File: config.mk
export PLATFORM = asap7
export DESIGN_NAME = xbar_ingress_requester_flat
export DESIGN_NICKNAME = d
export VERILOG_FILES = /design/src/rtl/xbar_ingress_requester_if.sv /design/src/rtl/xbar_ingress_requester.sv /design/src/flat_wrapper.sv
export SDC_FILE = /design/constraint.sdc
export NUM_CORES = 1
export LEC_CHECK = 0
export CAP_MARGIN = 20
export CORE_MARGIN = 2
export CORE_UTILIZATION = 30
export CORNER = WC
export CTS_CLUSTER_DIAMETER = 50
export DETAILED_ROUTE_END_ITERATION = 16
export DONT_BUFFER_PORTS = 1
export GPL_TIMING_DRIVEN = 0
export PLACE_DENSITY_LB_ADDON = 0.25
export SYNTH_ARGS = -nofsm -noshare
export SYNTH_HDL_FRONTEND = slang
export SYNTH_SLANG_ARGS = --single-unit
File: constraint.sdc
# times in ps, capacitances in fF
create_clock -name clk -period 750 [get_ports clk]
set_input_delay 0 -clock clk [delete_from_list [all_inputs] [get_ports clk]]
set_output_delay 0 -clock clk [all_outputs]
set_load 3 [all_outputs]
File: src/rtl/xbar_ingress_requester_if.sv
// Bundle of all signals between the xbar ingress requester and its neighbours:
// the descriptor source, the payload source, the arbiter row and the crossbar.
interface xbar_ingress_requester_if #(
    parameter int DW = 8
);
    logic          desc_valid;
    logic [1:0]    desc_addr;
    logic [3:0]    desc_len;
    logic          desc_ready;
    logic          din_valid;
    logic [DW-1:0] din_data;
    logic          din_ready;
    logic          req;
    logic [1:0]    addr;
    logic          grant;
    logic          out_blocked;
    logic          x_valid;
    logic [DW-1:0] x_data;
    logic          x_last;
    logic          starve;

    // The requester itself.
    modport master (
        input  desc_valid, desc_addr, desc_len, din_valid, din_data, grant, out_blocked,
        output desc_ready, din_ready, req, addr, x_valid, x_data, x_last, starve
    );

    // The surrounding environment (sources, arbiter, crossbar).
    modport slave (
        output desc_valid, desc_addr, desc_len, din_valid, din_data, grant, out_blocked,
        input  desc_ready, din_ready, req, addr, x_valid, x_data, x_last, starve
    );
endinterface

File: src/rtl/xbar_ingress_requester.sv
// Crossbar ingress requester: queues packet descriptors, requests an output port
// from the wavefront arbiter and streams the payload beats while the crosspoint is held.
module xbar_ingress_requester #(
    parameter int          DW           = 8,
    parameter int          DEPTH        = 4,
    parameter int unsigned STARVE_LIMIT = 15
) (
    input  logic clk,
    input  logic reset,
    xbar_ingress_requester_if.master bus
);
    // DEPTH must be a power of two (>= 2) so the pointers wrap naturally.
    localparam int AW = (DEPTH > 1) ? $clog2(DEPTH) : 1;
    localparam int CW = AW + 1;

    typedef enum logic [1:0] {
        IDLE,
        REQ,
        XFER,
        DONE
    } state_e;

    typedef struct packed {
        logic [1:0] addr;
        logic [3:0] len;
    } desc_t;

    state_e        state;
    state_e        state_nxt;
    desc_t         fifo_mem [DEPTH];
    logic [AW-1:0] wr_ptr;
    logic [AW-1:0] rd_ptr;
    logic [CW-1:0] count;
    logic [1:0]    addr_reg;
    logic [3:0]    len_reg;
    logic [3:0]    beat_cnt;
    logic [3:0]    wait_cnt;
    logic [DW-1:0] x_data_q;
    logic          full;
    logic          empty;
    logic          push;
    logic          pop;
    logic          beat;

    assign full  = (count == CW'(DEPTH));
    assign empty = (count == '0);
    assign push  = bus.desc_valid & ~full;
    assign pop   = (state == IDLE) & ~empty;

    // NOTE: sequential state is updated with non-blocking assignments only.
    always_ff @(posedge clk) begin
        if (reset) begin
            state <= IDLE;
        end else begin
            state <= state_nxt;
        end
    end

    always_comb begin
        // NOTE: defaults first so that no path through the case infers a latch.
        state_nxt = state;
        bus.req   = 1'b0;
        case (state)
            IDLE: begin
                if (!empty) state_nxt = REQ;
            end
            REQ: begin
                bus.req = 1'b1;
                if (bus.grant && !bus.out_blocked) state_nxt = XFER;
            end
            XFER: begin
                bus.req = 1'b1;
                if (beat && (beat_cnt == len_reg)) state_nxt = DONE;
            end
            DONE: begin
                state_nxt = IDLE;
            end
            default: state_nxt = IDLE;
        endcase
    end

    // A beat moves only while the crosspoint is granted and the port is free;
    // the reset cycle itself never emits a beat.
    assign beat           = (state == XFER) & bus.din_valid & ~bus.out_blocked & bus.grant & ~reset;
    assign bus.din_ready  = beat;
    assign bus.x_valid    = beat;
    assign bus.x_last     = beat & (beat_cnt == len_reg);
    assign bus.x_data     = (state == XFER) ? bus.din_data : x_data_q;
    assign bus.addr       = bus.req ? addr_reg : 2'd0;
    assign bus.desc_ready = ~full;
    assign bus.starve     = ({28'd0, wait_cnt} >= STARVE_LIMIT);

    // NOTE: descriptor storage is not reset; count and pointers alone define which entries are live.
    always_ff @(posedge clk) begin
        if (push) fifo_mem[wr_ptr] <= desc_t'{addr: bus.desc_addr, len: bus.desc_len};
    end

    always_ff @(posedge clk) begin
        if (reset) begin
            wr_ptr <= '0;
            rd_ptr <= '0;
            count  <= '0;
        end else begin
            if (push) wr_ptr <= wr_ptr + 1'b1;
            if (pop)  rd_ptr <= rd_ptr + 1'b1;
            case ({push, pop})
                2'b10:   count <= count + 1'b1;
                2'b01:   count <= count - 1'b1;
                default: count <= count;
            endcase
        end
    end

    always_ff @(posedge clk) begin
        if (reset) begin
            addr_reg <= '0;
            len_reg  <= '0;
            beat_cnt <= '0;
            wait_cnt <= '0;
            x_data_q <= '0;
        end else begin
            if (pop) begin
                addr_reg <= fifo_mem[rd_ptr].addr;
                len_reg  <= fifo_mem[rd_ptr].len;
            end
            if (state == REQ)  beat_cnt <= '0;
            else if (beat)     beat_cnt <= beat_cnt + 1'b1;
            // Grant with a blocked port keeps us in REQ without counting a wait.
            if (state == REQ && state_nxt != REQ) begin
                wait_cnt <= '0;
            end else if (state == REQ && !bus.grant && wait_cnt != 4'hF) begin
                wait_cnt <= wait_cnt + 1'b1;
            end
            if (state == XFER) x_data_q <= bus.din_data;
        end
    end
endmodule

File: src/flat_wrapper.sv
// flat-port wrapper written by rule: the top's interface ports become plain ports
module xbar_ingress_requester_flat 
#(
    parameter int          DW           = 8,
    parameter int          DEPTH        = 4,
    parameter int unsigned STARVE_LIMIT = 15
)
  (clk, reset, bus_desc_valid, bus_desc_addr, bus_desc_len, bus_din_valid, bus_din_data, bus_grant, bus_out_blocked, bus_desc_ready, bus_din_ready, bus_req, bus_addr, bus_x_valid, bus_x_data, bus_x_last, bus_starve);
  xbar_ingress_requester_if #(.DW(DW)) bus_i ();
  input  logic clk;
  input  logic reset;
  input wire logic [$bits(bus_i.desc_valid)-1:0] bus_desc_valid;
  input wire logic [$bits(bus_i.desc_addr)-1:0] bus_desc_addr;
  input wire logic [$bits(bus_i.desc_len)-1:0] bus_desc_len;
  input wire logic [$bits(bus_i.din_valid)-1:0] bus_din_valid;
  input wire logic [$bits(bus_i.din_data)-1:0] bus_din_data;
  input wire logic [$bits(bus_i.grant)-1:0] bus_grant;
  input wire logic [$bits(bus_i.out_blocked)-1:0] bus_out_blocked;
  output wire logic [$bits(bus_i.desc_ready)-1:0] bus_desc_ready;
  output wire logic [$bits(bus_i.din_ready)-1:0] bus_din_ready;
  output wire logic [$bits(bus_i.req)-1:0] bus_req;
  output wire logic [$bits(bus_i.addr)-1:0] bus_addr;
  output wire logic [$bits(bus_i.x_valid)-1:0] bus_x_valid;
  output wire logic [$bits(bus_i.x_data)-1:0] bus_x_data;
  output wire logic [$bits(bus_i.x_last)-1:0] bus_x_last;
  output wire logic [$bits(bus_i.starve)-1:0] bus_starve;
  assign bus_i.desc_valid = bus_desc_valid;
  assign bus_i.desc_addr = bus_desc_addr;
  assign bus_i.desc_len = bus_desc_len;
  assign bus_i.din_valid = bus_din_valid;
  assign bus_i.din_data = bus_din_data;
  assign bus_i.grant = bus_grant;
  assign bus_i.out_blocked = bus_out_blocked;
  assign bus_desc_ready = bus_i.desc_ready;
  assign bus_din_ready = bus_i.din_ready;
  assign bus_req = bus_i.req;
  assign bus_addr = bus_i.addr;
  assign bus_x_valid = bus_i.x_valid;
  assign bus_x_data = bus_i.x_data;
  assign bus_x_last = bus_i.x_last;
  assign bus_starve = bus_i.starve;
  xbar_ingress_requester #(.DW(DW), .DEPTH(DEPTH), .STARVE_LIMIT(STARVE_LIMIT)) u_core (.clk(clk), .reset(reset), .bus(bus_i));
endmodule
Word level (Yosys, flattened, before mapping)

Memories as Yosys holds them, arrays and structs flattened. A register that Yosys moved wholly into a read port is not among the register bits.
Cells that the tools add are included.

Memories kept: 1
Flip-flop bits (word level): 25
Logic and storage cells: 58
Input bits: 20
Output and inout bits: 16
RAM bits: 24

Memory list:

| name            | depth | width | rd ports | clocked after memory_dff | wr ports | line                         | source |
|---|---|---|---|---|---|---|---|
| u_core.fifo_mem | 4     | 6     | 1        | 1                        | 1        | xbar_ingress_requester.sv:30 | `desc_t fifo_mem [DEPTH];` |

Multiplexer cells: 10
Reductions and logical operators: 13
Bitwise gates (word level): 11
Magnitude comparators: 1
Equal/unequal tests: 9
Add/subtract/negate cells: 6

Operators by type and width:

| cell                | count |
|---|---|
| $add 4x1->4 const B | 2 |
| $mux 2              | 4 |
| $mux 8              | 1 |
| $pmux 2 s4          | 1 |
| $and 1x1->1         | 7 |
| $eq 2x2->1 const B  | 3 |
| $pmux 3 s2          | 1 |
| $reduce_or 2->1     | 3 |
| $logic_and 1x1->1   | 5 |
| $add 2x1->2 const B | 2 |
| $eq 2x1->1 const B  | 2 |
| $eq 4x4->1          | 1 |
| $ge 4x4->1 const B  | 1 |
| $ne 4x4->1 const B  | 1 |
| $not 1->1           | 4 |
| $add 3x1->3 const B | 1 |
| $eq 3x3->1 const B  | 1 |
| $logic_not 3->1     | 1 |
| $mux 1              | 3 |
| $sub 3x1->3 const B | 1 |
| $logic_not 1->1     | 2 |
| $logic_not 2->1     | 1 |
| $ne 2x1->1 const B  | 1 |
| $reduce_bool 2->1   | 1 |

Logic depth before layout (Yosys ltp)

Gate-level depths: netlist (run 1).

Depth in word-level cells: 11
Depth in mapped cells: 7
Gate-level depth less buffers: 4

Least setup slack after synthesis (run 1)

Ideal clock, no wire load.

Path type: register to register
Start point: register u_core.state[1]
End point: register u_core.state[0]
Stages on the path, launching flop included: 6
Data required time: 721.7 ps
Arrival time: 318.7 ps
Buffers on the path: 1
Library setup time: 28.3 ps
Slack: 403.0 ps
Clock period less this slack: 347.0 ps
Path through: DFFHQNx1 > INVx2 > BUFx3 > AND4x1 > AND3x2 > OA21x2

Cells in the longest elaborated chain, start to end: 8
Elaborated cells on any way between the ends: 11
Those cells by class: eq/ne: 3; mux: 2; bitwise: 4; reduce/logical: 2

Ends and longest elaborated chain:

| what                     | line                                                       | source |
|---|---|---|
| start, declared          | xbar_ingress_requester.sv:28                               | `state_e state;` |
| start signal, assigned   | xbar_ingress_requester.sv:55                               | `state <= state_nxt;` |
| $eq 2x2->1               | xbar_ingress_requester.sv:63, xbar_ingress_requester.sv:84 |  |
| $and 1x1->1 (4 in a row) | xbar_ingress_requester.sv:84                               | `assign beat = (state == XFER) & bus.din_valid & ~bus.out_blocked & bus.grant & ~reset;` |
| $logic_and 1x1->1        | xbar_ingress_requester.sv:73                               | `if (beat && (beat_cnt == len_reg)) state_nxt = DONE;` |
| $mux 2                   | xbar_ingress_requester.sv:73                               |  |
| $pmux 2 s4 (*)           | xbar_ingress_requester.sv:63                               | `case (state)` |

Every way passes the cells marked *; elsewhere a longest branch is shown, timed or not.
A chain may end at the register's enable or synchronous reset.

Worst setup path in the final report (run 1)

Start point: register u_core.state[1]
End point: output port bus_addr[0]

Cells in the longest elaborated chain, start to end: 4
Elaborated cells on any way between the ends: 5
Those cells by class: eq/ne: 2; mux: 2; reduce/logical: 1

Ends and longest elaborated chain:

| what                                     | line                         | source |
|---|---|---|
| $eq 2x1->1 or $eq 2x2->1 (tied branches) | xbar_ingress_requester.sv:63 |  |
| $reduce_or 2->1 (no line) (*)            | n/a                          |  |
| $mux 1 (*)                               | xbar_ingress_requester.sv:63 |  |
| $mux 2 (*)                               | xbar_ingress_requester.sv:89 | `assign bus.addr = bus.req ? addr_reg : 2'd0;` |
| end, declared                            | flat_wrapper.sv:22           | `output wire logic [$bits(bus_i.addr)-1:0] bus_addr;` |

Marked as above.

==> metrics.cfg, run 1 <==
[outcome]
status = complete, no violations

[worst_setup_path]
arrival_ps = 449
cp_slowest_cell = DFFHQNx1_ASAP7_75t_R
worst-setup-path-type = flop to primary output
start_kind = flop
cp_slowest_stage_delay_ps = 111
critical_path_peak_fanout = 10
launch_point_of_the_worst_reg_to_reg_path = u_core.state[1]
worst_setup_path_end_kind = primary output
critical_path.cell_chain = INVx2 > BUFx3 > AND2x2 > BUFx2 > NOR2x1 > NOR2x1
crit_top_cell = NOR2x1_ASAP7_75t_R
worst_ep_required_time_ps = 750
timing.critical_path.from = u_core.state[1]

[timing]
setup-violations-final = 0
max_slew.worst_pin.slew_ps = 107
min_period_over_period_pct = 59.8
count_of_endpoints_failing_hold_in_the_final_timing_report = 0
maxSlewViolCount = 0
timing.final.crit_period_ps = 449
grt_setup_unrepaired = no
fin_worst_skew_ps = 7.07
maximum_clock_rate_ghz = 2.23
timing.slew.headroom_pct = 66.6
fin_tns_setup_ps = 0
final.hold.worst_slack_ps = 3.69
finalWorstSetupSlack_ps = 301

[logic_synthesis]
netlist_area_um2 = 41.2
synth.lib_cells_used.distinct = 29
post_synth_top_area_share_pct = 38.9
synth_area_leader_cell = DFFHQNx1_ASAP7_75t_R
mappedNetlistNets = 353
seq_area_frac_synth_pct = 38.9
yosys_register_bits = 55
top_cells_by_area_synth = DFFHQNx1_ASAP7_75t_R (39%), OA211x2_ASAP7_75t_R (6.8%), AO21x1_ASAP7_75t_R (6.2%)
yosys_warnings = 1
avgSynthCellArea_um2 = 0.124
syn-instance-count = 333

[power_and_ir_drop]
power_frac_comb_pct = 32.7
power_switching_uw = 58.1
vdd.ir_drop.worst_mv = 1.41
power.density_nw_per_um2 = 4010
internal_power_uw = 139
seq_power_share_pct = 50.6
clkPwrFrac_pct = 16.7
power.static_leakage_nw = 649
p_sw_share_pct = 29.4
total_power_uw = 198

[detailed_routing]
detailedRoute.firstIterationViolations = 106
viasPerCell = 6.09
detailroute.wirelength.m3_um = 377
drtPass1Iterations = 4
via_count = 2997
detail_route.drc_violations = 0
routed_antenna_nets = 0
wl_m2_um = 405
m4RoutedLength_um = 60
routedWlPerCell_um = 1.75
drt_wl_total_um = 860

[layout]
area_delta_synth_final_pct = 19.5
layout.cells.non_filler = 492
reg_top3 = u_core.fifo_mem (24), u_core.x_data_q (8)
regMostFlops = u_core.fifo_mem
final_core_area_utilization_pct = 37.3
num-nets-final = 427
antennaDiodeCount = 0
ratio_of_cells_with_drive_above_1_in_the_final_layout_pct = 42.4
layout.cell_area.non_filler_um2 = 49.3
num-fill-cells = 662
largest_register_ffs = 24

[floorplanning]
die_area_um2 = 247
top_level_port_count = 36
die_width_um = 15.7
start_util_pct = 31.2
coreArea_um2 = 132
die_height_um = 15.7
rows = 42

[global_routing]
grt_first_pass_wirelength_um = 1360
grt_util_all_layers_pct = 4.22
global_route.overflow_total = 0
pin_count_of_the_biggest_net_entering_global_routing = 17
grt_pass1_vias = 2778

[clock_network]
clk_path_buf_depth = 2
clkTransAtPathRegs_ps = 47
clock_tree.htree_level_count = 2
tritoncts.num_buffers = 5
clock_latency_reported_for_the_late_side_of_the_worst_skew_pair_ps = 87
postCtsResizedCells = 0
clock_tree_from_tritoncts = built
numClockSinks = 55
clock_root_buffer_master = BUFx4_ASAP7_75t_R

[placed_design]
port_buffers = 0
dp_slack_ps = 374
dp_cells = 417
post-dp-hpwl_um = 604
detailed_place.area_um2 = 43.7
globalplace.congestion = 0.538

[min_path]
holdCritStartpoint = bus_desc_len[1]
hold_class = primary input to flop

[run]
maxCapViolations = 0

## critical path: cells and delay by family (launching register included)
kind / cells / cell delay [ps]
and+or+nand+nor: 3 / 131
DFF: 1 / 111
buffers and inverters: 3 / 120
## layer usage
| metal | part of all wire (%) | global-route usage, % | vias to the layer above |
|---|---|---|---|
| M7 | 0 | 0 | - |
| M3 | 44 | 7.71 | 112 |
| M4 | 7.0 | 1.32 | 16 |
| M2 | 47 | 10.5 | 1620 |
| M5 | 2.0 | 0.987 | 0 |
| M6 | 0 | 0 | 0 |
| M1 | - | - | 1249 |
## repair_timing
action / CTS / global route
setup buffers: 0 / 0
hold buffers: 66 / 1
hold endpoints to repair: 44 / 1
## power by group through the flow
stage	clock network [mW]	logic, mW	registers (mW)
after CTS	0.0340	0.0647	0.100
after detailed placement	0	0.0574	0.103
final	0.0330	0.0646	0.100
after floorplan	0	0.0524	0.102
after global placement	0	0.0571	0.103
after global routing	0.0356	0.0683	0.101
## synthesized netlist by cell type
| master | number |
|---|---|
| AND2x2_ASAP7_75t_R | 11 |
| AND3x1_ASAP7_75t_R | 28 |
| AND3x2_ASAP7_75t_R | 1 |
| AND4x1_ASAP7_75t_R | 3 |
| AND5x1_ASAP7_75t_R | 2 |
| AO21x1_ASAP7_75t_R | 29 |
| AO31x2_ASAP7_75t_R | 1 |
| AOI21x1_ASAP7_75t_R | 2 |
| AOI221x1_ASAP7_75t_R | 1 |
| BUFx12f_ASAP7_75t_R | 2 |
| BUFx2_ASAP7_75t_R | 12 |
| BUFx3_ASAP7_75t_R | 5 |
| BUFx6f_ASAP7_75t_R | 6 |
| DFFHQNx1_ASAP7_75t_R | 55 |
| INVx1_ASAP7_75t_R | 42 |
| INVx2_ASAP7_75t_R | 1 |
| NAND2x1_ASAP7_75t_R | 20 |
| NAND2x2_ASAP7_75t_R | 1 |
| NOR2x1_ASAP7_75t_R | 29 |
| OA211x2_ASAP7_75t_R | 24 |
| OA21x2_ASAP7_75t_R | 14 |
| OA31x2_ASAP7_75t_R | 1 |
| OAI21x1_ASAP7_75t_R | 3 |
| OR2x2_ASAP7_75t_R | 12 |
| OR2x6_ASAP7_75t_R | 1 |
| OR3x1_ASAP7_75t_R | 15 |
| OR4x1_ASAP7_75t_R | 6 |
| XNOR2x2_ASAP7_75t_R | 5 |
| XOR2x2_ASAP7_75t_R | 1 |
## cell families (layout without fill, tap and decap cells)
family          count (synthesis)  in the layout  synth area share, %
compound gates                 75             75                 19.4
xor+xnor                        6              6                 2.33
buf+inv                        68            143                 11.2
flops                          55             55                 38.9
simple gates                  129            129                 28.2
## path summary, 6_finish.rpt
| kind | cells after the start | slack, ps | endpoint |
|---|---|---|---|
| worst max-delay path | 6 | 301 | bus_addr[0] |
| worst min register to register | 2 | 98 | u_core.fifo_mem[2][5] |
| worst max register to register | 6 | 352 | u_core.state[0] |
| worst min-delay path | 4 | 4 | u_core.fifo_mem[3][1] |
## cell usage in the layout (no fill, tap or decap)
master,synthesis,layout
AND4x1_ASAP7_75t_R,3,3
AO21x1_ASAP7_75t_R,29,29
OA31x2_ASAP7_75t_R,1,1
AND3x2_ASAP7_75t_R,1,1
BUFx12f_ASAP7_75t_R,2,2
DFFHQNx1_ASAP7_75t_R,55,55
OR2x2_ASAP7_75t_R,12,12
OA21x2_ASAP7_75t_R,14,14
OR2x6_ASAP7_75t_R,1,1
OAI21x1_ASAP7_75t_R,3,3
OR4x1_ASAP7_75t_R,6,6
INVx3_ASAP7_75t_R,0,2
INVx2_ASAP7_75t_R,1,1
OR3x1_ASAP7_75t_R,15,15
BUFx2_ASAP7_75t_R,12,80
OA211x2_ASAP7_75t_R,24,24
AND5x1_ASAP7_75t_R,2,2
INVx1_ASAP7_75t_R,42,42
AOI21x1_ASAP7_75t_R,2,2
XNOR2x2_ASAP7_75t_R,5,5
BUFx3_ASAP7_75t_R,5,5
BUFx6f_ASAP7_75t_R,6,6
AND3x1_ASAP7_75t_R,28,28
NOR2x1_ASAP7_75t_R,29,29
AO31x2_ASAP7_75t_R,1,1
BUFx4_ASAP7_75t_R,0,5
NAND2x1_ASAP7_75t_R,20,20
NAND2x2_ASAP7_75t_R,1,1
AND2x2_ASAP7_75t_R,11,11
XOR2x2_ASAP7_75t_R,1,1
AOI221x1_ASAP7_75t_R,1,1
## layout make-up
cell class	instances	area [um^2]	area share, %
multi-input combinational	210	20.6	41.8
sequential	55	16.0	32.5
timing repair buffer	67	4.88	9.91
buffer	25	2.71	5.50
tap	84	2.45	4.97
inverter	43	1.90	3.84
clock buffer	6	0.583	1.18
clock inverter	2	0.146	0.296
No activity file was read; power rests on OpenSTA's default activity.
==> run 2, diff against run 1 <==
==> constraint.sdc (replaced) <==
# times in ps, capacitances in fF
create_clock -name clk -period 360 [get_ports clk]
set_input_delay 0 -clock clk [delete_from_list [all_inputs] [get_ports clk]]
set_output_delay 0 -clock clk [all_outputs]
set_load 3 [all_outputs]
==> run 2 against run 1 <==
Compared with the run above: non-clock buffer count rose by 7; first-iteration DRC count decreased by 16%; worst setup slack got worse by 300 ps; register-to-register slack worse by 350 ps; power grew 110%; critical path depth increased by 1; clock skew decreased by 0.50 ps; critical endpoint is now u_core.addr_reg[0].
==> metrics.cfg, run 2 (synthesized netlist as in run 1, its figures left out) <==
[worst_setup_path]
launch_point_of_the_worst_reg_to_reg_path = u_core.rd_ptr[1]
cp_slowest_stage_delay_ps = 87
cp_slowest_cell = DFFHQNx1_ASAP7_75t_R
cp_num_buf_inv = 3
timing.critical_path.from = u_core.rd_ptr[1]
arrival_ps = 441
worst-setup-path-type = flop to flop
worst_setup_path_end_kind = flop
critical_path.cell_chain = BUFx12 > BUFx12f > NAND2x1 > OA211x2 > OR3x1 > OA211x2 > BUFx6f
critical_path_peak_fanout = 10
worst_ep_required_time_ps = 446
crit_top_cell = OA211x2_ASAP7_75t_R
start_kind = flop
timing.critical_path.max_delay_family = compound AO/OA/AOI/OAI gates

[timing]
final.hold.worst_slack_ps = 3.74
fin_worst_skew_ps = 6.57
min_period_over_period_pct = 98.5
maxSlewViolCount = 0
timing.final.crit_period_ps = 355
count_of_endpoints_failing_hold_in_the_final_timing_report = 0
setup-violations-final = 0
fin_tns_setup_ps = 0
max_slew.worst_pin.slew_ps = 93.0
maximum_clock_rate_ghz = 2.82
grt_setup_unrepaired = yes
finalWorstSetupSlack_ps = 5.47
timing.slew.headroom_pct = 70.9

[layout]
final_core_area_utilization_pct = 38.4
area_of_the_multi_input_gates_um2 = 21.3
mostFrequentLayoutCells = BUFx2_ASAP7_75t_R (82), DFFHQNx1_ASAP7_75t_R (55), INVx1_ASAP7_75t_R (41), AO21x1_ASAP7_75t_R (29), AND3x1_ASAP7_75t_R (28)
seqCellArea_um2 = 16.0
ratio_of_cells_with_drive_above_1_in_the_final_layout_pct = 45.5
largest_register_ffs = 24
antennaDiodeCount = 0
num-nets-final = 434
area_delta_synth_final_pct = 23.0
layout.cells.non_filler = 499
layout_commonest_cell = BUFx2_ASAP7_75t_R
reg_top3 = u_core.fifo_mem (24), u_core.x_data_q (8)
num-fill-cells = 649
regMostFlops = u_core.fifo_mem
layout.cell_area.non_filler_um2 = 50.8

[global_routing]
grt_pass1_vias = 2751
grt_util_all_layers_pct = 4.18
global_route.overflow_total = 0
pin_count_of_the_biggest_net_entering_global_routing = 17
grt_first_pass_wirelength_um = 1340

[clock_network]
clock_tree_from_tritoncts = built
clock_latency_reported_for_the_late_side_of_the_worst_skew_pair_ps = 86
clkTransAtPathRegs_ps = 47
clock_tree.htree_level_count = 2
numClockSinks = 55
tritoncts.num_buffers = 5
clk_path_buf_depth = 2
clock_root_buffer_master = BUFx4_ASAP7_75t_R

[min_path]
holdCritStartpoint = bus_desc_len[1]
hold_class = primary input to flop

[placed_design]
globalplace.congestion = 0.538
dp_slack_ps = -15.5
detailed_place.area_um2 = 43.7
post-dp-hpwl_um = 604
dp_cells = 417
port_buffers = 0

[floorplanning]
rows = 42
top_level_port_count = 36
die_height_um = 15.7
coreArea_um2 = 132
die_area_um2 = 247
start_util_pct = 31.2
die_width_um = 15.7

[detailed_routing]
viasPerCell = 6.11
detailedRoute.firstIterationViolations = 89
routed_antenna_nets = 0
drtPass1Iterations = 4
drt_wl_total_um = 859
detail_route.drc_violations = 0
via_count = 3048
routedWlPerCell_um = 1.72

[power_and_ir_drop]
power.density_nw_per_um2 = 8200
total_power_uw = 416
power.static_leakage_nw = 683
vdd.ir_drop.worst_mv = 2.78

[outcome]
status = complete, no violations

[run]
maxCapViolations = 0

## run 2: cell count changes in the layout (fill, tap and decap cells not counted), sizes merged
cell  previous run  this run
BUF             98       105
## run 2: timing repair
| action | CTS | global route |
|---|---|---|
| hold buffers | 57 | 2 |
| endpoints found under the hold margin | 44 | 2 |
| setup buffers | 9 | 9 |
| pin swaps | 1 | 3 |
| setup endpoints to repair | 47 | 22 |
| resized for setup | 10 | 13 |
## run 2: where the power goes
group          leakage (nW)  switching [mW]  internal, mW
registers               154          0.0179         0.189
clock network          11.3          0.0451        0.0238
logic                   519          0.0607        0.0791
## run 2: worst min-delay path: stages
cell and delay [ps]:
BUFx2_ASAP7_75t_R 23, BUFx2_ASAP7_75t_R 27, BUFx2_ASAP7_75t_R 35, AO21x1_ASAP7_75t_R 33
## run 2: cell type report
type                    count  share of cell area [%]
clock inverters             2                   0.287
multi-input cells         210                    42.0
plain buffers              22                    5.23
flip-flops and latches     55                    31.6
inverters                  43                    3.76
clock buffers               6                    1.15
repair buffers             77                    11.2
well taps                  84                    4.83
## run 2: path summary, 6_finish.rpt
path	endpoint	slack, ps	cells past startpoint
setup / recovery	u_core.addr_reg[0]	5	7
hold / removal	u_core.fifo_mem[0][1]	4	4
setup reg to reg	u_core.addr_reg[0]	5	7
hold reg to reg	u_core.fifo_mem[2][5]	97	2
## run 2: per-layer routing
metal	share of wire, %	routed length [um]	track usage, %	vias to the layer above
M1	-	-	-	1263
M2	46	395	10.3	1639
M3	43	371	7.62	130
M4	8.4	72	1.31	16
M5	2.2	19	1.07	0
M6	0	0	0	0
M7	0	0	0	-
==> run 3, diff against run 2 <==
--- a/config.mk
+++ b/config.mk
@@ -7,7 +7,7 @@
 export LEC_CHECK = 0
 export CAP_MARGIN = 20
 export CORE_MARGIN = 2
-export CORE_UTILIZATION = 30
+export CORE_UTILIZATION = 57
 export CORNER = WC
 export CTS_CLUSTER_DIAMETER = 50
 export DETAILED_ROUTE_END_ITERATION = 16
==> run 3 against run 2 <==
Compared with the run above: sequential power about the same; combinational power about the same; maximum frequency is 0.46% lower; via count grew 0.59%; sequential share of layout area grew 0.25 points; flip-flop and latch count unchanged; clock skew rose by 4.9 ps; largest cell class unchanged.
==> metrics.cfg, run 3 (synthesized netlist as in run 1, its figures left out) <==
[outcome]
status = complete, no violations

[detailed_routing]
detailedRoute.firstIterationViolations = 70
routed_antenna_nets = 0
viasPerCell = 6.40
drtPass1Iterations = 4
m4RoutedLength_um = 82
detail_route.drc_violations = 0
via_count = 3066
drt_wl_total_um = 832
wl_m2_um = 329
routedWlPerCell_um = 1.74
top_signal_layer_used = M5
detailroute.wirelength.m3_um = 402

[layout]
reg_top3 = u_core.fifo_mem (24), u_core.x_data_q (8)
regMostFlops = u_core.fifo_mem
mostFrequentLayoutCells = BUFx2_ASAP7_75t_R (91), DFFHQNx1_ASAP7_75t_R (55), INVx1_ASAP7_75t_R (41), AO21x1_ASAP7_75t_R (29), AND3x1_ASAP7_75t_R (28)
antennaDiodeCount = 0
layout.cells.non_filler = 479
layout_commonest_cell = BUFx2_ASAP7_75t_R
area_delta_synth_final_pct = 22.1
ratio_of_cells_with_drive_above_1_in_the_final_layout_pct = 46.1
largest_register_ffs = 24
num-nets-final = 439

[worst_setup_path]
rrSetupSlack_ps = 4
worst-setup-path-type = flop to flop
launch_point_of_the_worst_reg_to_reg_path = u_core.state[1]
worst_r2r_path_depth = 6
arrival_ps = 445
worst_setup_path_end_kind = flop
start_kind = flop
worstReg2RegEnd = u_core.len_reg[3]
timing.critical_path.from = u_core.state[1]
critical_path_peak_fanout = 7
worst_ep_required_time_ps = 449
setup.worst_path.end = u_core.len_reg[3]

[timing]
fin_tns_setup_ps = 0
timing.final.crit_period_ps = 356
fin_worst_skew_ps = 11.5
setup-violations-final = 0
max_slew.worst_pin.slew_ps = 103
finalWorstSetupSlack_ps = 3.82
maximum_clock_rate_ghz = 2.81
maxSlewViolCount = 0
min_period_over_period_pct = 98.9
timing.slew.headroom_pct = 67.7
grt_setup_unrepaired = yes
count_of_endpoints_failing_hold_in_the_final_timing_report = 0

[floorplanning]
die_height_um = 12.5
rows = 30
die_area_um2 = 156
top_level_port_count = 36
start_util_pct = 60.4
die_width_um = 12.5
coreArea_um2 = 68.2

[power_and_ir_drop]
power.density_nw_per_um2 = 8220
power.static_leakage_nw = 691
vdd.ir_drop.worst_mv = 2.58

[global_routing]
grt_first_pass_wirelength_um = 1340
global_route.overflow_total = 0
grt_pass1_vias = 2893
pin_count_of_the_biggest_net_entering_global_routing = 16
grt_util_all_layers_pct = 6.53

[min_path]
hold_class = primary input to flop

[placed_design]
dp_cells = 393
dp_slack_ps = -22.6
post-dp-hpwl_um = 543
port_buffers = 0
globalplace.congestion = 0.527

[run]
maxCapViolations = 0

[clock_network]
clkTransAtPathRegs_ps = 69
clk_path_buf_depth = 2
clock_tree_from_tritoncts = built
clock_latency_reported_for_the_late_side_of_the_worst_skew_pair_ps = 89
clock_root_buffer_master = BUFx2_ASAP7_75t_R
tritoncts.num_buffers = 5
clock_tree.htree_level_count = 2
numClockSinks = 55

==> run 3: final cells by class <==
type	instances	area (um^2)
Clock buffer	7	0.685
Sequential cell	55	16.0
Tap cell	60	1.75
Fill cell	309	17.9
Inverter	43	1.92
Timing Repair Buffer	85	6.39
Buffer	19	2.42
Multi-Input combinational cell	210	21.2
==> run 3: stage by stage <==
step	util [%]	power [mW]	area [um^2]	hold WS [ps]
after floorplan	-	0.321	41.2	12.7
after global placement	63.0	0.331	43.0	13.1
after detailed placement	63.0	0.333	43.0	13.3
after CTS	72.5	0.410	49.5	1.28
after global routing	73.8	0.427	50.4	2.12
final	73.8	0.414	50.4	5.78
==> run 3: routing by layer <==
| layer | GRT usage [%] | vias to the layer above |
|---|---|---|
| M6 | 0 | 0 |
| M2 | 14.9 | 1633 |
| M1 | - | 1272 |
| M7 | 0 | - |
| M4 | 1.84 | 20 |
| M5 | 1.38 | 0 |
| M3 | 13.4 | 141 |
==> run 3: worst min path at each step <==
stage	depth (start not counted)	endpoint	from	slack (ps)
after global placement	1	u_core.fifo_mem[3][1]	bus_desc_len[1]	13
after global routing	4	u_core.beat_cnt[2]	bus_din_valid	2
after CTS	4	u_core.wait_cnt[0]	bus_grant	1
final	4	u_core.beat_cnt[2]	bus_din_valid	6
after floorplan	1	u_core.fifo_mem[0][0]	bus_desc_len[0]	13
after detailed placement	1	u_core.fifo_mem[3][5]	bus_desc_addr[1]	13
==> run 3: critical path, stage by stage (launching register included) <==
cell and delay [ps]:
DFFHQNx1_ASAP7_75t_R 108, BUFx3_ASAP7_75t_R 46, NAND2x2_ASAP7_75t_R 24, OR2x6_ASAP7_75t_R 49, OR3x1_ASAP7_75t_R 47, OA211x2_ASAP7_75t_R 57
BUFx6f_ASAP7_75t_R 27
==> run 3: repair_timing <==
item                                   4_1_cts  5_1_grt
endpoints found under the hold margin       44        3
pin swaps                                    1        4
setup endpoints to repair                   48       31
hold buffers                                63        1
gates resized for setup                     15       11
setup buffers                               11       10
==> run 3: report_power, final <==
group,leakage (nW),internal [mW],switching (mW)
logic,526,0.0795,0.0610
clock network,10.8,0.0243,0.0417
registers,154,0.189,0.0178
